--- config.mk ---
export PLATFORM = ihp-sg13g2
export DESIGN_NAME = alu_stim_gen
export DESIGN_NICKNAME = d
export VERILOG_FILES = /design/src/rtl/alu_stim_gen.sv
export SDC_FILE = /design/constraint.sdc
export NUM_CORES = 1
export LEC_CHECK = 0
export BUFFER_PORTS_ARGS = -buffer_cell sg13g2_buf_4
export CORE_UTILIZATION = 30
export CTS_CLUSTER_DIAMETER = 50
export CTS_CLUSTER_SIZE = 8
export DETAILED_ROUTE_END_ITERATION = 10
export SLEW_MARGIN = 20
export SYNTH_ARGS = -nofsm -noshare
export SYNTH_HDL_FRONTEND = slang
export SYNTH_SLANG_ARGS = --single-unit
--- constraint.sdc ---
create_clock -name clk -period 2.3 [get_ports clk]
set_input_delay 0.23 -clock clk [delete_from_list [all_inputs] [get_ports clk]]
set_output_delay 0.23 -clock clk [all_outputs]
set_load 0.01 [all_outputs]
--- src/rtl/alu_stim_gen.sv ---
// Operand-vector generator for the pipelined ALU: random, corner-weighted or sweep vectors
// issued over a valid/ready handshake, a programmed number per run.
module alu_stim_gen #(
    parameter int unsigned OPERAND_WIDTH = 8,
    parameter int unsigned OPCODE_WIDTH  = 5,
    parameter int unsigned LFSR_WIDTH    = 16,
    parameter int unsigned RUN_WIDTH     = 16,
    parameter logic [LFSR_WIDTH-1:0] SEED = LFSR_WIDTH'(16'hACE1)
) (
    input  logic                     clk,
    input  logic                     reset,
    input  logic                     start,
    input  logic [1:0]               mode,
    input  logic [OPCODE_WIDTH-1:0]  op_sel,
    input  logic [RUN_WIDTH-1:0]     num_runs,
    output logic                     op_valid,
    input  logic                     op_ready,
    output logic [OPCODE_WIDTH-1:0]  operation,
    output logic [OPERAND_WIDTH-1:0] operand_a,
    output logic [OPERAND_WIDTH-1:0] operand_b,
    output logic                     carry_in,
    output logic                     busy,
    output logic                     done,
    output logic [RUN_WIDTH-1:0]     issued_count
);

    localparam logic [LFSR_WIDTH-1:0] LfsrMask = LFSR_WIDTH'(16'hB400);
    localparam logic [LFSR_WIDTH-1:0] SeedB    = SEED ^ LFSR_WIDTH'(16'h5A5A);

    typedef enum logic [1:0] {StIdle, StDrive, StDone} state_e;

    state_e                   state_q, state_d;
    logic [1:0]               mode_q, mode_d;
    logic [OPCODE_WIDTH-1:0]  operation_q, operation_d;
    logic [RUN_WIDTH-1:0]     num_runs_q, num_runs_d;
    logic [RUN_WIDTH-1:0]     issued_q, issued_d, issued_inc;
    logic [OPERAND_WIDTH-1:0] operand_a_q, operand_a_d, operand_b_q, operand_b_d;
    logic [OPERAND_WIDTH-1:0] sweep_a, sweep_b;
    logic                     carry_q, carry_d;
    logic [LFSR_WIDTH-1:0]    lfsr_a_q, lfsr_a_d, lfsr_b_q, lfsr_b_d;
    logic                     gen;
    logic [1:0]               gen_mode;

    function automatic logic [LFSR_WIDTH-1:0] lfsr_step(input logic [LFSR_WIDTH-1:0] l);
        return (l >> 1) ^ (l[0] ? LfsrMask : '0);
    endfunction

    // Mode 1 uses the two top LFSR bits to pick zero / one / all-ones / random.
    function automatic logic [OPERAND_WIDTH-1:0] pick_operand(input logic [1:0] m,
                                                              input logic [LFSR_WIDTH-1:0] l);
        logic [OPERAND_WIDTH-1:0] r;
        r = l[OPERAND_WIDTH-1:0];
        if (m == 2'd1) begin
            case (l[LFSR_WIDTH-1 -: 2])
                2'b00:   r = '0;
                2'b01:   r = OPERAND_WIDTH'(1);
                2'b10:   r = '1;
                default: r = l[OPERAND_WIDTH-1:0];
            endcase
        end
        return r;
    endfunction

    assign op_valid = (state_q == StDrive);

    always_comb begin
        state_d     = state_q;
        mode_d      = mode_q;
        operation_d = operation_q;
        num_runs_d  = num_runs_q;
        issued_d    = issued_q;
        operand_a_d = operand_a_q;
        operand_b_d = operand_b_q;
        carry_d     = carry_q;
        lfsr_a_d    = lfsr_a_q;
        lfsr_b_d    = lfsr_b_q;
        gen         = 1'b0;
        gen_mode    = mode_q;
        issued_inc  = issued_q + RUN_WIDTH'(1);
        sweep_a     = operand_a_q + OPERAND_WIDTH'(1);
        sweep_b     = (operand_a_q == '1) ? operand_b_q + OPERAND_WIDTH'(1) : operand_b_q;

        case (state_q)
            StIdle, StDone: begin
                if (start) begin
                    mode_d      = mode;
                    operation_d = op_sel;
                    num_runs_d  = num_runs;
                    issued_d    = '0;
                    if (num_runs == '0) begin
                        state_d = StDone;
                    end else begin
                        state_d  = StDrive;
                        gen      = 1'b1;
                        gen_mode = mode;
                        sweep_a  = '0;
                        sweep_b  = '0;
                    end
                end
            end
            StDrive: begin
                if (op_valid && op_ready) begin
                    issued_d = issued_inc;
                    if (issued_inc == num_runs_q) begin
                        state_d = StDone;
                    end else begin
                        gen = 1'b1;
                    end
                end
            end
            default: state_d = StIdle;
        endcase

        // LFSRs advance once per generated vector, in every mode including sweep.
        if (gen) begin
            lfsr_a_d = lfsr_step(lfsr_a_q);
            lfsr_b_d = lfsr_step(lfsr_b_q);
            if (gen_mode == 2'd2) begin
                operand_a_d = sweep_a;
                operand_b_d = sweep_b;
                carry_d     = 1'b0;
            end else begin
                operand_a_d = pick_operand(gen_mode, lfsr_a_q);
                operand_b_d = pick_operand(gen_mode, lfsr_b_q);
                carry_d     = lfsr_a_q[LFSR_WIDTH-3];
            end
        end
    end

    always_ff @(posedge clk) begin
        if (reset) begin
            state_q     <= StIdle;
            mode_q      <= 2'd0;
            operation_q <= '0;
            num_runs_q  <= '0;
            issued_q    <= '0;
            operand_a_q <= '0;
            operand_b_q <= '0;
            carry_q     <= 1'b0;
            lfsr_a_q    <= SEED;
            lfsr_b_q    <= SeedB;
        end else begin
            state_q     <= state_d;
            mode_q      <= mode_d;
            operation_q <= operation_d;
            num_runs_q  <= num_runs_d;
            issued_q    <= issued_d;
            operand_a_q <= operand_a_d;
            operand_b_q <= operand_b_d;
            carry_q     <= carry_d;
            lfsr_a_q    <= lfsr_a_d;
            lfsr_b_q    <= lfsr_b_d;
        end
    end

    assign operation    = operation_q;
    assign operand_a    = operand_a_q;
    assign operand_b    = operand_b_q;
    assign carry_in     = carry_q;
    assign busy         = (state_q == StDrive);
    assign done         = (state_q == StDone);
    assign issued_count = issued_q;

endmodule

==> results by group, run 1 <==
Yosys
  • Post-synth top cells: nand2_1, dfrbpq_1, a21oi_1
  • Post-synth top flop: dfrbpq_1
  • Simple-gate share of the synthesized area: roughly 27%
  • Compound-cell area share of the yosys netlist: roughly 16%
  • Post-synthesis sequential area ratio: between 40 and 50%
  • Dominant cell by count in the synthesized netlist: nand2_1
  • Post-synthesis xor/xnor area fraction: 2.76%
  • Yosys warns: 1
  • Synth top area share: 44.1%
  • Largest cells by area after synthesis: dfrbpq_1, nand2_1, a21oi_1, o21ai_1, buf_8
  • Mux contribution to synthesized area: about 1.3%
  • Yosys top cell by area: dfrbpq_1
  • Flops & latches, synth: 90
  • Syn Inst Count: 672
  • Synth Area per Inst: about 15 um2
  • Post-Synthesis Cell Area: 10000 um2
  • Largest family of logic cells by synthesized area: simple AND/OR/NAND/NOR gates
  • Synth cell types: 37

Final layout
  • Layout area overhead: 21.0%
  • Nets: between 800 and 900
  • Fin cells: 851
  • Antenna fix cells: 0
  • Share of cells above drive strength 1: between 10 and 15%

Floorplan
  • Die height: 218 um
  • Die area: 47300 um2
  • Initial Utilization: approximately 31%
  • Die width: 218 um
  • N_taps: 0
  • Top Ports: 68
  • Core area: 32300 um2
  • Site Rows: 47

STA
  • Clock Skews: 13.1 ps
  • Post-Route Hold Slack: 99.5 ps
  • Final period utilization: 92.2%
  • Final WS setup: about 180 ps
  • Slew margin rel.: 85.7%
  • Minimum clock period after layout: 2120 ps
  • Max-fanout violation count: 1
  • Final TNS setup: 0 ps
  • Hold Vio Cnt, Final: 0
  • Worst Tran Pin Value: 358 ps
  • Final setup violation count: 0
  • RSZ-0062 raised after global routing: no
  • Fin. max-slew vios: 0
  • Max Fclk: 471 MHz

Placement
  • Pre-CTS setup slack: 199 ps
  • IO buf count: between 60 and 70
  • Placed cell count: 828
  • HPWL after DPL: 16.4 mm
  • Routability cong.: 0.473

Clock network
  • CTS tree: built
  • Hold-fix buffers, CTS: 0
  • Root Driver: buf_8
  • CTS Sinks: 90
  • Clock Tree Buf Depth: 2
  • Clock latency on the worst-skew pair: 310 ps
  • PostCTS Resize Cnt: 0
  • H-tree Lvls: 4
  • CTS Buf Count: 17
  • Worst-path clk slew: roughly 30 ps
  • Setup Buffers After CTS: 0

Drt
  • Routed length on Metal4: 789 um
  • Detail Route Antenna Nets: 0
  • Metal3 routed WL: 8.85 mm
  • DRT iter0 DRCs: 329
  • # DRC: 0
  • Metal2 Wirelength: 11.0 mm
  • Routed WL per cell: approximately 24 um
  • Drt first pass iters: 4
  • Vias per inst: 5.84
  • Final wirelength: 20.7 mm
  • Vias: about 5000

Setup path
  • CP required: roughly 2500 ps
  • CP Capture Type: flop
  • Critical path class: reg2reg
  • CP startpoint kind: flop
  • CP max FO: 8
  • CP Data Arrival Time: roughly 2300 ps

Power and ir drop
  • Pwr Total: 0.00431 W
  • P_leak: 1320 nW
  • IR drop worst, VDD: 21.8 mV
  • PD cells: 356 nW/um2

Global route
  • Initial antenna violation count: 0
  • First-pass GRT wire length: 33.2 mm
  • Vias in the first global route: between 5000 and 6000
  • GR Overflow Total: 0
  • GRT Resource Usage Total: under 10%
  • Pin count of the biggest net entering global routing: 17

Outcome
  • Failing checks: fanout limit
  • Status: finished, violations left

Run
  • Max Cap Viol: 0

Hold path
  • HP Class: in2reg
[worst paths after layout]
path	from	end	slack [ps]	cells after the start
setup reg to reg	issued_count[5]	operand_a[7]	180	11
hold / removal	num_runs[8]	num_runs_q[8]	100	3
hold reg to reg	operation[0]	operation[0]	300	2
setup / recovery	issued_count[5]	operand_a[7]	180	11
[flip-flops by register name, summed over array words and instances (netlist names)]
| signal | count |
|---|---|
| issued_count | 16 |
| lfsr_a_q | 16 |
| lfsr_b_q | 16 |
| num_runs_q | 16 |
| operand_a | 8 |
| operand_b | 8 |
| operation | 5 |
| mode_q | 2 |
| state_q | 2 |
| carry_in | 1 |
[stage by stage]
step	cell area [um2]	utilization (%)
final	12100	37.4
after global routing	12100	37.4
after CTS	12100	37.4
after detailed placement	11300	35.0
after global placement	11300	35.0
after floorplan	10600	-
[layout make-up]
class	instances	area [um2]
clock buffer	17	749
timing repair buffer	126	1420
fill	2080	20200
multi-input combinational	493	4670
inverter	29	158
sequential	90	4410
clock inverter	6	32.7
tie	90	653
[power by group]
group / internal [W] / switching [W]
combinational: 0.000204 / 0.000239
clock: 0.00105 / 0.000509
sequential: 0.00223 / 0.0000716
[cells by family after synthesis]
| family | count (synthesis) |
|---|---|
| flip-flops | 90 |
| buffers and inverters | 88 |
| other | 1 |
| AO/OA/AOI/OAI | 159 |
| AND/OR/NAND/NOR | 308 |
| XOR/XNOR | 19 |
| multiplexers | 7 |
[placed cells by master, fill, tap and decap left out]
cell,instances
nand2_1,107
dfrbpq_1,90
tiehi,90
a21oi_1,75
buf_4,67
buf_1,54
o21ai_1,52
nor2_1,41
inv_1,35
nand2b_1,33
nand3_1,31
nor3_1,16
a21o_1,16
buf_16,16
nor2b_1,14
nand4_1,10
xnor2_1,10
nand3b_1,10
xor2_1,9
nor4_1,9
a221oi_1,9
or2_1,9
and2_1,7
and3_1,7
mux2_1,7
a22oi_1,5
and4_1,4
or3_1,4
buf_2,4
or4_1,2
buf_8,2
nor4_2,1
a21o_2,1
a21oi_2,1
nor2_2,1
nand2b_2,1
nor3_2,1
[critical path: stages (launching register included)]
cell and delay, ps:
dfrbpq_1 260, nand4_1 210, nor4_2 210, buf_1 180, and2_1 170, xnor2_1 120, and4_1 200, a21o_2 180
buf_2 160, buf_1 130, a21oi_1 80, a21o_1 110
[metal layers]
layer / vias up / part of all wire, % / global-route usage [%]
Metal5: - / 0 / 0
Metal4: 0 / 3.8 / 0.195
Metal3: 118 / 43 / 9.35
Metal2: 2232 / 53 / 15.4
Metal1: 2622 / - / -
Power figures use the tool's default switching activity.
==> run 2: changes to the inputs <==
--- a/config.mk
+++ b/config.mk
@@ -6,10 +6,12 @@
 export NUM_CORES = 1
 export LEC_CHECK = 0
 export BUFFER_PORTS_ARGS = -buffer_cell sg13g2_buf_4
+export CORE_MARGIN = 20
 export CORE_UTILIZATION = 30
 export CTS_CLUSTER_DIAMETER = 50
 export CTS_CLUSTER_SIZE = 8
 export DETAILED_ROUTE_END_ITERATION = 10
+export GPL_TIMING_DRIVEN = 0
 export SLEW_MARGIN = 20
 export SYNTH_ARGS = -nofsm -noshare
 export SYNTH_HDL_FRONTEND = slang
==> results by group, run 2 (synthesis gave the netlist of run 1 again) <==
Final layout
  • Most common cell after layout, fill and taps aside: nand2_1
  • Nets: 953
  • Most used cells in the layout excluding fill and tap cells: nand2_1, buf_1, tiehi
  • Share of cells above drive strength 1: approximately 15%
  • Antenna fix cells: 0
  • Number of fill cells: 2032
  • Layout area overhead: 33.1%

Placement
  • HPWL after DPL: ~18 mm
  • IO buf count: between 60 and 70
  • Routability cong.: 0.475
  • Pre-CTS setup slack: -736 ps

Hold path
  • HP Class: in2reg
  • Hold path start: num_runs[4]
  • Cells on Worst Hold Path: 3
  • Hold Path Sink: num_runs_q[4]

Setup path
  • Largest delay contributor family on the critical path: simple AND/OR/NAND/NOR gates
  • Critical path class: reg2reg
  • Buf/Inv on CP: 8
  • CP startpoint kind: flop
  • CP max-delay cell: nor4_2
  • Cell mode on critical path: buf_8
  • CP required: roughly 2500 ps
  • Critical path cell sequence: buf_8, nand4_1, buf_2, nor4_2, nand3_1, buf_1, a221oi_1, and4_1, buf_8, a21o_2, buf_16, buf_16, buf_1, nor2_2, buf_8, a21o_1
  • CP Capture Type: flop
  • Largest stage delay, worst path: 220 ps
  • CP Data Arrival Time: 2400 ps
  • CP max FO: 7
  • Worst r2r src: issued_count[2]
  • Worst R2R End: operand_b[1]
  • R2R Setup Slk: 90 ps
  • Reg2Reg Depth: 16

Drt
  • Vias per inst: between 5 and 6
  • Drt first pass iters: 4
  • Routed WL per cell: around 26 um
  • Metal2 Wirelength: approximately 13 mm
  • Final wirelength: 23.8 mm
  • Vias: 5340
  • # DRC: 0
  • Metal3 routed WL: 9.88 mm
  • Detail Route Antenna Nets: 0
  • DRT iter0 DRCs: 359
  • Routed length on Metal4: 893 um

Floorplan
  • Die height: 223 um
  • Top Ports: 68
  • N_taps: 0
  • Site Rows: 47
  • Core area: 32300 um2
  • Die width: 223 um
  • Die area: 49500 um2
  • Initial Utilization: 30.9%

STA
  • Worst Tran Pin Value: 370 ps
  • Final setup violation count: 0
  • Final WS setup: 92.2 ps
  • Fin. max-slew vios: 0
  • Minimum clock period after layout: roughly 2200 ps
  • RSZ-0062 raised after global routing: yes
  • Max-fanout violation count: 1
  • Hold Vio Cnt, Final: 0
  • Clock Skews: 30.3 ps
  • Final period utilization: 96.0%
  • Max Fclk: 453 MHz
  • Slew margin rel.: 85.2%

Clock network
  • CTS tree: built
  • Root Driver: buf_8
  • Worst-path clk slew: 30 ps
  • CTS Sinks: 90
  • Hold-fix buffers, CTS: 0
  • H-tree Lvls: 4
  • Clock Tree Buf Depth: 2
  • Clock latency on the worst-skew pair: 310 ps
  • CTS Buf Count: 17

Power and ir drop
  • PD cells: around 330 nW/um2
  • P_leak: approximately 1300 nW
  • Net Sw Frac: 19.4%
  • Comb power frac: 13.2%
  • IR drop worst, VDD: 37.6 mV
  • Clock power share: 35.0%
  • P_int: 0.00358 W
  • Pwr Total: between 0.004 and 0.005 W
  • Part of the power in registers: 51.8%
  • Sw power: 0.000859 W

Global route
  • GR Overflow Total: 0
  • Pin count of the biggest net entering global routing: 17
  • Initial antenna violation count: 0
  • First-pass GRT wire length: 36.8 mm
  • Vias in the first global route: between 5000 and 6000
  • GRT Resource Usage Total: 6.54%

Outcome
  • Failing checks: fanout limit
  • Status: finished, violations left

Run
  • Max Cap Viol: 0
==> run 2: changes by cell type in the layout (fill, tap and decap cells not counted), moves of 3 or more <==
| cell | change |
|---|---|
| buf_1 | +49 |
| buf_16 | +9 |
| buf_2 | +5 |
| buf_4 | +3 |
| buf_8 | +13 |
| dfrbpq_1 | -9 |
| dfrbpq_2 | +9 |
| nor2_1 | -3 |
| nor2_2 | +3 |
==> run 2: worst max path at each step <==
stage                          startpoint      endpoint  slack [ps]  cells after the start
final                     issued_count[2]  operand_b[1]          90                     16
after global routing      issued_count[0]   lfsr_a_q[9]         -90                     16
after CTS                 issued_count[5]   lfsr_b_q[7]           4                     16
after detailed placement  issued_count[0]   lfsr_b_q[7]        -740                     17
after global placement    issued_count[7]   lfsr_a_q[0]          80                     14
after floorplan           issued_count[6]  operand_a[6]         360                     14
==> run 2: worst min-delay path: cells and delay by family <==
family                 cells  cell delay (ps)
buffers and inverters      1               60
AO/OA/AOI/OAI              1               50
AND/OR/NAND/NOR            1               30
==> run 2: what timing repair did <==
action | 4_1_cts | 5_1_grt
pin swaps | 5 | 14
gates resized for setup | 24 | 33
setup endpoints to repair | 49 | 43
setup buffers | 35 | 19
==> run 2: metal layers <==
metal,up-vias,GRT usage [%],share of wire (%)
Metal2,2417,16.9,55
Metal1,2775,-,-
Metal3,148,9.82,41
Metal5,-,0,0
Metal4,0,0.170,3.7
==> run 2: area by class of cell <==
cell class / count / area [um2] / share of cell area [%]
Buffer: 54 / 673 / 5.06
Clock buffer: 17 / 749 / 5.63
Clock inverter: 6 / 32.7 / 0.245
Inverter: 29 / 158 / 1.19
Multi-Input combinational cell: 493 / 4700 / 35.3
Sequential cell: 90 / 4430 / 33.3
Tie cell: 90 / 653 / 4.91
Timing Repair Buffer: 151 / 1910 / 14.4
==> run 2: power groups by stage <==
stage                     Clock (W)  Sequential, W  Combinational [W]
after floorplan                   0        0.00230           0.000321
after global placement            0        0.00231           0.000491
after detailed placement          0        0.00231           0.000519
after CTS                   0.00158        0.00230           0.000525
after global routing        0.00165        0.00231           0.000646
final                       0.00155        0.00230           0.000586
==> run 2: metrics by stage <==
step	setup TNS [ps]	hold WS (ps)	instance area, um2	std cells	util [%]
6_report	0	105	13300	930	41.2
4_1_cts	0	93.6	12900	919	40.1
5_1_grt	-1040	85.3	13300	930	41.2
3_3_place_gp	0	285	11600	828	35.9
2_1_floorplan	0	273	10600	761	-
3_5_place_dp	-27540	289	11900	864	36.7
==> run 3: changes to the inputs <==
--- a/config.mk
+++ b/config.mk
@@ -6,12 +6,14 @@
 export NUM_CORES = 1
 export LEC_CHECK = 0
 export BUFFER_PORTS_ARGS = -buffer_cell sg13g2_buf_4
+export CORE_ASPECT_RATIO = 0.6
 export CORE_MARGIN = 20
 export CORE_UTILIZATION = 30
 export CTS_CLUSTER_DIAMETER = 50
 export CTS_CLUSTER_SIZE = 8
 export DETAILED_ROUTE_END_ITERATION = 10
 export GPL_TIMING_DRIVEN = 0
+export MAX_ROUTING_LAYER = Metal4
 export SLEW_MARGIN = 20
 export SYNTH_ARGS = -nofsm -noshare
 export SYNTH_HDL_FRONTEND = slang
==> results by group, run 3 (synthesis gave the netlist of run 1 again) <==
Placement
  • Placed cell count: 864
  • HPWL after DPL: 19.5 mm
  • Routability cong.: ~0.63
  • IO buf count: 67

Global route
  • Pin count of the biggest net entering global routing: 17
  • Vias in the first global route: 5551
  • Initial antenna violation count: 0
  • GR Overflow Total: 0
  • Metal3 Track Usage GR: 13.5%
  • Metal4 usage: 0.0687%
  • Global Route Metal2 Usage: 12.4%
  • First-pass GRT wire length: 37.6 mm
  • Most crowded layer after global routing: Metal3
  • GRT Resource Usage Total: 9.04%

Setup path
  • Worst r2r src: issued_count[1]
  • Critical path class: reg2reg
  • CP startpoint kind: flop
  • CP max FO: 8
  • CP required: 2470 ps
  • Worst R2R End: lfsr_b_q[2]
  • CP Capture Type: flop
  • CP Data Arrival Time: 2370 ps
  • R2R Setup Slk: 90 ps
  • Reg2Reg Depth: 19

STA
  • Max Fclk: 453 MHz
  • Final period utilization: 96.0%
  • Hold Vio Cnt, Final: 0
  • Final TNS setup: 0 ps
  • Clock Skews: 7.64 ps
  • Worst Tran Pin Value: about 380 ps
  • Minimum clock period after layout: 2210 ps
  • Fin. max-slew vios: 0
  • Slew margin rel.: a little over four fifths
  • Post-Route Hold Slack: 101 ps
  • Max-fanout violation count: 1
  • Final setup violation count: 0

Power and ir drop
  • IR drop worst, VDD: 24.3 mV
  • P_leak: roughly 1300 nW
  • PD cells: about 340 nW/um2
  • Pwr Total: around 0.0044 W

Clock network
  • CTS tree: built
  • CTS Buf Count: 17
  • CTS Sinks: 90
  • Worst-path clk slew: 30 ps
  • H-tree Lvls: 4
  • Clock Tree Buf Depth: 2
  • Clock latency on the worst-skew pair: 300 ps
  • Root Driver: buf_8

Floorplan
  • Site Rows: 36
  • Die width: 276 um
  • N_taps: 0
  • Initial Utilization: a little under a third
  • Core area: about 32000 um2
  • Die area: 50000 um2
  • Die height: between 150 and 200 um
  • Top Ports: 68

Final layout
  • Most common cell after layout, fill and taps aside: nand2_1
  • Most used cells in the layout excluding fill and tap cells: nand2_1, tiehi, dfrbpq_1
  • Number of fill cells: 2015
  • Nets: 937
  • Share of cells above drive strength 1: 15.3%
  • Antenna fix cells: 0
  • Fin cells: 914
  • Layout area overhead: 31.1%

Drt
  • Vias per inst: roughly 5.7
  • Detail Route Antenna Nets: 0
  • Drt first pass iters: 4
  • DRT iter0 DRCs: 270
  • Final wirelength: 24.6 mm
  • Vias: 5180
  • Routed WL per cell: 27.0 um
  • # DRC: 0

Hold path
  • Hold path start: num_runs[4]
  • Hold Path Sink: num_runs_q[4]
  • HP Class: in2reg
  • Cells on Worst Hold Path: 3

Outcome
  • Failing checks: fanout limit
  • Status: finished, violations left

Run
  • Max Cap Viol: 0
## run 3: cell types whose count changed in the layout (fill, tap and decap cells not counted), moves of 2 or more
cell	previous run	this run
buf_1	103	84
buf_16	25	19
buf_2	9	7
buf_4	70	72
buf_8	15	24
dfrbpq_1	81	85
dfrbpq_2	9	5
nand2_1	105	107
nand2_2	2	0
nor3_1	16	14
nor3_2	1	3
## run 3: how the worst max path moves through the flow
stage                    to       startpoint  slack [ps]
2_1_floorplan  operand_a[6]  issued_count[6]         360
3_3_place_gp    lfsr_b_q[0]  issued_count[2]          60
3_5_place_dp    lfsr_b_q[9]  issued_count[1]        -720
4_1_cts         lfsr_b_q[3]  issued_count[1]           8
5_1_grt            carry_in  issued_count[1]          -3
6_report        lfsr_b_q[2]  issued_count[1]          90
## run 3: layout make-up
class	instances	area (um2)	area share, %
Timing Repair Buffer	133	1670	12.7
Clock buffer	17	749	5.72
Multi-Input combinational cell	493	4700	35.9
Tie cell	90	653	4.98
Inverter	29	158	1.20
Sequential cell	90	4420	33.7
Buffer	56	728	5.55
Clock inverter	6	32.7	0.249
## run 3: stage by stage
stage               instance area (um2)  setup WS (ps)  util (%)
floorplan                         10600            363         -
global placement                  11600           62.6      36.3
detailed placement                11900           -719      37.1
CTS                               12900           8.34      40.4
global route                      13100          -3.35      41.0
finish                            13100           92.6      41.0
## run 3: layer usage
metal / up-vias / part of all wire (%) / wire, um
Metal1: 2742 / - / -
Metal5: - / 0 / 0
Metal2: 2326 / 42 / 10300
Metal4: 0 / 2.3 / 573
Metal3: 112 / 56 / 13700
## run 3: critical path, stage by stage, from the launching register on
cell and delay (ps):
dfrbpq_2 190, buf_8 70, buf_8 70, nand4_1 80
buf_2 120, nor4_2 190, buf_2 150, buf_8 80
or3_1 80, nand4_1 130, buf_2 120, and4_1 80
a21o_2 130, buf_8 80, buf_16 70, buf_16 80
buf_16 70, buf_8 80, nand2b_1 80, a21oi_1 90
## run 3: report_power, final
group	internal [W]	total (W)	switching (W)
Clock	0.00105	0.00156	0.000509
Combinational	0.000273	0.000565	0.000292
Sequential	0.00223	0.00230	0.0000668
Total	0.00355	0.00442	0.000868
## run 3: what timing repair did
| action | in CTS | in global routing |
|---|---|---|
| pin swaps | 6 | 14 |
| setup buffers | 29 | 8 |
| endpoints found under the hold margin | 0 | 0 |
| endpoints found under the setup margin | 49 | 47 |
| gates resized for setup | 22 | 25 |
| hold buffers | 0 | 0 |
